==> config.mk <==
export PLATFORM = asap7
export DESIGN_NAME = beat_order_check
export DESIGN_NICKNAME = d
export VERILOG_FILES = /design/src/rtl/sorted_stream_checker_beat_order_check.sv
export SDC_FILE = /design/constraint.sdc
export NUM_CORES = 1
export LEC_CHECK = 0
export BUFFER_PORTS_ARGS = -buffer_cell BUFx4_ASAP7_75t_R
export CAP_MARGIN = 20
export CORE_MARGIN = 2
export CORE_UTILIZATION = 40
export CORNER = TC
export DETAILED_ROUTE_END_ITERATION = 12
export PLACE_DENSITY = 0.74
export REMOVE_ABC_BUFFERS = 1
export SYNTH_ARGS = -nofsm -noshare
export SYNTH_HDL_FRONTEND = slang
export SYNTH_SLANG_ARGS = --single-unit
==> constraint.sdc <==
# times in ps, capacitances in fF
create_clock -name vclk -period 260
set_clock_uncertainty 20 [all_clocks]
set_input_delay 0 -clock vclk [all_inputs]
set_output_delay 0 -clock vclk [all_outputs]
set_load 0.5 [all_outputs]
==> src/rtl/sorted_stream_checker_beat_order_check.sv <==
// Combinational check that the E keys of one beat are non-decreasing from lane 0 upward.
// Also exposes the first and last lane keys for the inter-beat comparison.
module beat_order_check #(
  parameter int unsigned E_LOG = 2,
  parameter int unsigned KEYW  = 32
) (
  input  logic [(KEYW << E_LOG)-1:0] keys,
  output logic                       intra_ok,
  output logic [KEYW-1:0]            key_first,
  output logic [KEYW-1:0]            key_last
);

  localparam int unsigned E = 1 << E_LOG;

  always_comb begin
    intra_ok = 1'b1;
    for (int i = 0; i < int'(E) - 1; i++) begin
      if (keys[KEYW*i +: KEYW] > keys[KEYW*(i+1) +: KEYW]) begin
        intra_ok = 1'b0;
      end
    end
  end

  assign key_first = keys[0 +: KEYW];
  assign key_last  = keys[KEYW*(E-1) +: KEYW];

endmodule

# Word level (Yosys, flattened, before mapping)
# Index checks and enable logic that the tools add are counted.
# word_totals
ff_bits	0
word_cells	6
# op_classes
order_cmp	3
muxes	3
# ops
operator	n
$gt 32x32->1	3
$mux 1	3

# Depth between registers and ports, before layout
# Gate-level depths: netlist of run 1.
# logic_depth
depth_word	4
mapped_depth	8
mapped_depth_nobuf	8

# Least setup slack after synthesis of run 1
# No wires, ideal clock.
# synth_timing
path_kind	in2out
from	input port keys[61]
to	output port intra_ok
t_arrival_ps	220.2
slack_ps	19.8
cell_stages	8
cell_sequence	XNOR2x1 OA211x2 AND4x2 OA211x2 AND4x1 OAI21x1 AO32x1 OA211x2
# synth_via
elab_chain_len	4
word_cells_on_any_way	5
# synth_rtl
element	line	text
from (decl)	7	input logic [(KEYW << E_LOG)-1:0] keys,
$gt 32x32->1	18	if (keys[KEYW*i +: KEYW] > keys[KEYW*(i+1) +: KEYW]) begin
$mux 1	18	
$mux 1 * (2 in a row)	18	
to (decl)	8	output logic intra_ok,
# Every way passes the cells marked *; elsewhere a longest branch is shown, timed or not.

# Worst setup path after layout of run 1
# layout_timing
from	input port keys[102]
to	output port intra_ok
# layout_via
elab_chain_len	2
# layout_rtl
element	line
$gt 32x32->1	18
$mux 1	18
# Every way passes these cells.

==> results of run 1 <==
## stage by stage
step                power, mW  std cells
floorplan               0.114        326
global placement        0.253        661
detailed placement      0.255        661
CTS                     0.261        664
global route            0.272        665
finish                  0.261        665
## metal layers
layer / GRT usage / up-vias / part of all wire / routed length [um]
M4: 0.0576 / 120 / 0.15 / 206
M3: 0.153 / 288 / 0.42 / 575
M6: 0 / 0 / 0 / 0
M5: 0.0501 / 0 / 0.12 / 162
M1: - / 1695 / - / -
M7: 0 / - / 0 / 0
M2: 0.140 / 2106 / 0.31 / 427
## power by group through the flow
| stage | registers, mW | logic (mW) | clock network (mW) |
|---|---|---|---|
| floorplan | 0 | 0.114 | 0 |
| global placement | 0 | 0.253 | 0 |
| detailed placement | 0 | 0.255 | 0 |
| CTS | 0 | 0.261 | 0 |
| global route | 0 | 0.272 | 0 |
| finish | 0 | 0.261 | 0 |
## what timing repair did
action / CTS / global route
gates resized for setup: 38 / 6
setup buffers: 3 / 1
setup endpoints to repair: 1 / 1
pin swaps: 37 / 14
## cell type report
cell class	count	share of cell area
repair buffers	267	0.422
well taps	72	0.0325
multi-input cells	238	0.485
inverters	88	0.0602
## how the worst min path moves through the flow
stage | slack, ps | startpoint | end
floorplan | -20 | keys[0] | key_first[0]
global placement | 23 | keys[125] | key_last[29]
detailed placement | 23 | keys[112] | key_last[16]
CTS | 14 | keys[18] | key_first[18]
global route | 15 | keys[18] | key_first[18]
finish | 14 | keys[18] | key_first[18]
## placed cells by master (no fill, tap or decap), drive strengths merged, types with 6 or more instances in the layout
cell type	count
OAI22	7
OA21	6
OA211	35
NOR2	6
AND4	8
AOI22	13
XNOR2	55
AO221	10
AO21	15
INV	88
BUF	267
AOI21	8
AND2	12
AO22	16
MAJ	19
## cells by family after synthesis
logic type,count (synthesis),share of synthesized area
AND/OR/NAND/NOR,37,0.0873
AO/OA/AOI/OAI,123,0.396
buffers and inverters,153,0.215
adder cells (fa/ha/maj),19,0.0624
XOR/XNOR,59,0.239
==> impl_metrics.toml, run 1 <==
[sta]
grt_setup_unrepaired = "true"
fin_tns_setup_ps = -22.9
min_period_ps = 283
slew_headroom = 0.881
finalMaxSlewViolations = 0
tightest_slew_ps = 38.1
fin_ws_ps = -22.9
setup_viol = 1
hold_slack_ps = 14.4
finalCritPeriodShare = 1.09
hold_violations = 0
fmax_ghz = 3.54

[critical_path]
worstPathCellList = "BUFx4f, XNOR2x1, OA211x2, OA211x2, OA211x2, OA21x2, OR3x1, AOI21x1, OA211x2, BUFx6f"
endpoint = "intra_ok"
critPathKind = "in2out"
crit_arrival_ps = 263
worst-path-stages = 10
cp.required_ps = 240
crit_top_cell = "OA211x2"
max_stage_delay_ps = 40
crit_buf_inv = 2
worst_setup_path_start_kind = "input port"
critical-path-top-delay-family = "compound AO/OA/AOI/OAI gates"
cp-end-kind = "output pin"
critPathLaunch = "keys[102]"
slowest_stage = "OA211x2"
critPathMaxFanout = 2

[yosys]
synth_area_um2 = 39.9
yosysTopAreaCell = "XNOR2x2"
synth_area_leaders = "XNOR2x2, BUFx2, OA211x2"
syn_area_per_cell_um2 = 0.102
synth_seq_area_share = 0
synth_top_area_frac = 0.197
synth.distinct_cells = 29
ys_warn_count = 1
syn_inst = 391
yosysMostFrequentCell = "INVx1"
ys_top_cells_by_count = "INVx1, BUFx2, XNOR2x2"

[floorplan]
rows = 36
die_area_um2 = 196
io_pins = 193
die_y_um = 14.0
die_w_um = 14.0
start_util = 0.413
core_um2 = 96.6

[pwr]
peakVddDrop_v = 0.00114
p_int_mw = 0.170
p_per_area_nw_per_um2 = 4030
seq_power_share = 0
p_switching_mw = 0.0907
p_comb_frac = 1.000
leakage_nw = 58.1
switching_share = 0.348
clkPwrFrac = 0

[routing]
drc_errors = 0
wirelength_um = 1370
vias_per_cell = 6.33
drtAntennaViolNets = 0
wl_per_cell_um = 2.06
first_pass_iters = 4
vias = 4209
drt_iter0_markers = 50

[final_layout]
final_cell_area_um2 = 64.7
finish.net_count = 723
utilization = 0.670
nFillCells = 548
regArea_um2 = 0
multi_input_area_um2 = 31.4
clockBufferCount = 0
area_growth_pct = 61.9
n_sequential_cell = 0
drive_gt1_frac = 0.680
diodes = 0

[hold_path]
min_path_cells = 2
hold_class = "in2out"

[grt]
track_usage = 0.0808
grt_max_degree = 7
grt_pass1_vias = 4316
grt_pass1_wl_um = 2110
grt_overflow = 0

[clock_tree]
postCtsHoldBufs = 0

[run_status]
status = "complete, but fails checks"
violations = "negative setup slack"

[place]
pre_cts_slack_ps = -42.8
numPortBuffers = 193
postPlaceCellArea_um2 = 63.1
gp_congestion = 0.578
hpwl_um = 1290

[flow_run]
cap_violations = 0
Power figures use the tool's default switching activity.
==> inputs of run 2 (changes only) <==
--- a/config.mk
+++ b/config.mk
@@ -5,7 +5,7 @@
 export SDC_FILE = /design/constraint.sdc
 export NUM_CORES = 1
 export LEC_CHECK = 0
-export BUFFER_PORTS_ARGS = -buffer_cell BUFx4_ASAP7_75t_R
+export BUFFER_PORTS_ARGS = -buffer_cell BUFx2_ASAP7_75t_R
 export CAP_MARGIN = 20
 export CORE_MARGIN = 2
 export CORE_UTILIZATION = 40
==> impl_metrics.toml, run 2 (same netlist as run 1, synthesis figures left out) <==
[run_status]
status = "complete, but fails checks"
violations = "negative setup slack"

[routing]
vias = 4128
drtAntennaViolNets = 0
m2_length_um = 407
wirelength_um = 1320
wl_m3_um = 558
drc_errors = 0
vias_per_cell = 6.34
drt_iter0_markers = 57
wl_m4_um = 206
wl_per_cell_um = 2.03
first_pass_iters = 4

[grt]
m4_usage = 0.0548
track_usage = 0.0770
grt_busiest_layer = "M3"
grt_pass1_wl_um = 2030
use_m2 = 0.132
grt_overflow = 0
grt_max_degree = 7
use_m3 = 0.149
grt_pass1_vias = 4252

[flow_run]
cap_violations = 0

[floorplan]
core_um2 = 96.6
die_y_um = 14.0
die_area_um2 = 196
die_w_um = 14.0
start_util = 0.413
io_pins = 193
rows = 36

[sta]
fmax_ghz = 3.52
min_period_ps = 284
tightest_slew_ps = 38.7
fin_ws_ps = -23.9
slew_headroom = 0.879
hold_violations = 0
setup_viol = 1
finalCritPeriodShare = 1.09
finalMaxSlewViolations = 0
hold_slack_ps = 11.0
grt_setup_unrepaired = "true"

[critical_path]
worstPathCellList = "BUFx12f, XNOR2x1, OA211x2, AND4x2, OA211x2, AND4x1, OAI21x1, AO32x1, OA211x2, BUFx3"
critPathMaxFanout = 2
crit_buf_inv = 2
slowest_stage = "OA211x2"
critical-path-top-delay-family = "compound AO/OA/AOI/OAI gates"
cp-end-kind = "output pin"
worst_setup_path_start_kind = "input port"
crit_arrival_ps = 264
critPathKind = "in2out"
cp.required_ps = 240
crit_top_cell = "OA211x2"
max_stage_delay_ps = 37

[pwr]
finalPower_mw = 0.229
leakage_nw = 47.4
peakVddDrop_v = 0.00123
p_per_area_nw_per_um2 = 3940

[place]
hpwl_um = 1240
pre_cts_slack_ps = -33.6
gp_congestion = 0.585
numPortBuffers = 193

[final_layout]
diodes = 0
finish.net_count = 709
area_growth_pct = 45.6
clockBufferCount = 0
layout.cells.most_common = "BUFx2"
regArea_um2 = 0
drive_gt1_frac = 0.670
most-common-layout-cells = "BUFx2, INVx1, BUFx3"
n_sequential_cell = 0

[hold_path]
min_to = "key_first[18]"
hp-start = "keys[18]"
min_path_cells = 2
hold_class = "in2out"

[clock_tree]
postCtsHoldBufs = 0
[run 2: cell type report]
cell class	count	area, um^2
fillers	532	38.4
inverters	88	3.86
multi-input cells	238	31.4
well taps	72	2.10
repair buffers	253	20.8
[run 2: worst max path at each step]
stage	startpoint	endpoint	slack, ps	cells after the start
final	keys[93]	intra_ok	-24	10
after global routing	keys[61]	intra_ok	-29	10
after CTS	keys[94]	intra_ok	-24	10
after detailed placement	keys[61]	intra_ok	-34	10
after global placement	keys[61]	intra_ok	-28	10
after floorplan	keys[61]	intra_ok	20	8
[run 2: stage by stage]
stage / util / setup TNS, ps / instances / area (um^2)
2_1_floorplan: - / 0 / 326 / 35.2
3_3_place_gp: 0.585 / -28.1 / 649 / 56.5
3_5_place_dp: 0.585 / -33.6 / 649 / 56.5
4_1_cts: 0.601 / -23.9 / 651 / 58.0
5_1_grt: 0.602 / -29.0 / 651 / 58.2
6_report: 0.602 / -23.9 / 651 / 58.2
[run 2: power by group]
group          internal [mW]  leakage [nW]  switching (mW)
clock                      0             0               0
combinational          0.140          47.4          0.0894
sequential                 0             0               0
[run 2: layer usage]
| layer | vias to the layer above | part of all wire |
|---|---|---|
| M1 | 1665 | - |
| M2 | 2052 | 0.31 |
| M3 | 289 | 0.42 |
| M4 | 122 | 0.16 |
| M5 | 0 | 0.11 |
| M6 | 0 | 0 |
| M7 | - | 0 |
[run 2: timing repair]
item / CTS / global route
pin swaps: 21 / 14
gates resized for setup: 44 / 7
setup endpoints to repair: 1 / 1
endpoints found under the hold margin: 0 / 0
setup buffers: 2 / 0
==> inputs of run 3 (changes only) <==
--- a/config.mk
+++ b/config.mk
@@ -5,14 +5,16 @@
 export SDC_FILE = /design/constraint.sdc
 export NUM_CORES = 1
 export LEC_CHECK = 0
+export ABC_AREA = 1
 export BUFFER_PORTS_ARGS = -buffer_cell BUFx2_ASAP7_75t_R
 export CAP_MARGIN = 20
 export CORE_MARGIN = 2
 export CORE_UTILIZATION = 40
 export CORNER = TC
 export DETAILED_ROUTE_END_ITERATION = 12
-export PLACE_DENSITY = 0.74
+export PLACE_DENSITY = 0.71
 export REMOVE_ABC_BUFFERS = 1
+export SLEW_MARGIN = 20
 export SYNTH_ARGS = -nofsm -noshare
 export SYNTH_HDL_FRONTEND = slang
 export SYNTH_SLANG_ARGS = --single-unit
==> impl_metrics.toml, run 3 <==
[run_status]
status = "finished clean"

[clock_tree]
postCtsHoldBufs = 0
cts_setup_buffers = 0
post_cts_resized = 0

[critical_path]
max_stage_delay_ps = 30
crit_buf_inv = 4
worst_setup_path_start_kind = "input port"
slowest_stage = "XOR2x1"
cp.required_ps = 240
critPathKind = "in2out"
worstPathCellList = "BUFx2, XOR2x1, NOR2x2, INVx3, NOR2x2, NAND2x2, NOR2x2, INVx2, NOR2x1, AOI21x1, NOR3x1, BUFx2"
critical-path-top-delay-family = "simple AND/OR/NAND/NOR gates"
crit_top_cell = "NOR2x2"
cp-end-kind = "output pin"
critPathMaxFanout = 5
crit_arrival_ps = 212

[sta]
finalMaxSlewViolations = 0
finalCritPeriodShare = 0.892
setup_viol = 0
grt_setup_unrepaired = "false"
fin_tns_setup_ps = 0
fmax_ghz = 4.31
min_period_ps = 232
hold_slack_ps = 11.1
tightest_slew_ps = 36.6
hold_violations = 0
slew_headroom = 0.886

[yosys]
synth_seq_area_share = 0
syn_area_per_cell_um2 = 0.0961
synth_area_um2 = 50.7
synth_top_area_frac = 0.117
yosysMostFrequentCell = "INVx1"
synth_area_leaders = "NOR2x1, NAND2x1, XNOR2x1"
ys_warn_count = 1
ys_top_cells_by_count = "INVx1, NOR2x1, NAND2x1"
syn_inst = 528
synth.distinct_cells = 27
yosysTopAreaCell = "NOR2x1"

[pwr]
p_per_area_nw_per_um2 = 3930
p_comb_frac = 1.000
peakVddDrop_v = 0.00182
leakage_nw = 43.7
clkPwrFrac = 0
switching_share = 0.541
p_int_mw = 0.113
p_switching_mw = 0.133
seq_power_share = 0

[floorplan]
die_y_um = 15.3
rows = 41
die_w_um = 15.3
die_area_um2 = 233
start_util = 0.410
io_pins = 193
core_um2 = 124

[hold_path]
hold_class = "in2out"
min_path_cells = 2
hp-start = "keys[1]"
min_to = "key_first[1]"

[place]
gp_congestion = 0.559
numPortBuffers = 193
hpwl_um = 1270

[routing]
wirelength_um = 1310
drt_iter0_markers = 49
wl_per_cell_um = 1.77
vias = 4248
first_pass_iters = 3
vias_per_cell = 5.75
drc_errors = 0
drtAntennaViolNets = 0

[grt]
grt_max_degree = 6
track_usage = 0.0660
grt_pass1_vias = 4361
grt_overflow = 0
grt_pass1_wl_um = 2060

[final_layout]
most-common-layout-cells = "BUFx2, INVx1, NOR2x1"
layout.cells.most_common = "BUFx2"
n_sequential_cell = 0
diodes = 0
drive_gt1_frac = 0.409
finish.net_count = 787
clockBufferCount = 0
regArea_um2 = 0
area_growth_pct = 23.2

[flow_run]
cap_violations = 0
run 3: stage by stage:
step	utilization	area (um^2)	instances	power, mW	setup slack (ps)
CTS	0.505	62.5	739	0.248	28.3
floorplan	-	46.1	464	0.155	87.4
detailed placement	0.505	62.5	739	0.248	28.4
finish	0.505	62.5	739	0.246	28.1
global placement	0.505	62.5	739	0.245	30.2
global route	0.505	62.5	739	0.260	17.3
run 3: how the worst max path moves through the flow:
| stage | depth (start not counted) | to | slack, ps | startpoint |
|---|---|---|---|---|
| after floorplan | 9 | intra_ok | 87 | keys[20] |
| after global placement | 11 | intra_ok | 30 | keys[55] |
| after detailed placement | 12 | intra_ok | 28 | keys[95] |
| after CTS | 12 | intra_ok | 28 | keys[95] |
| after global routing | 12 | intra_ok | 17 | keys[95] |
| final | 12 | intra_ok | 28 | keys[95] |
run 3: final cells by class:
type	count	area, um^2
Fill cell	716	61.2
Multi-Input combinational cell	351	41.0
Inverter	113	5.12
Timing Repair Buffer	193	14.1
Tap cell	82	2.39
run 3: metal layers:
metal	global-route usage	share of wire	wire, um	vias to the layer above
M4	0.0272	0.11	144	107
M2	0.125	0.33	434	2121
M7	0	0	0	-
M3	0.135	0.45	589	243
M6	0	0	0	0
M5	0.0344	0.11	143	0
M1	-	-	-	1777
run 3: power by group through the flow:
| stage | Clock (mW) | Sequential (mW) | Combinational, mW |
|---|---|---|---|
| 2_1_floorplan | 0 | 0 | 0.155 |
| 3_3_place_gp | 0 | 0 | 0.245 |
| 3_5_place_dp | 0 | 0 | 0.248 |
| 4_1_cts | 0 | 0 | 0.248 |
| 5_1_grt | 0 | 0 | 0.260 |
| 6_report | 0 | 0 | 0.246 |
run 3: cells by family after synthesis:
logic type                 Yosys count  share of synthesized area
xor gates and xnor gates            54                      0.180
adders and majority gates           16                     0.0414
AOI/OAI and AO/OA                   95                      0.222
and+or+nand+nor                    186                      0.365
buffers and inverters              177                      0.193
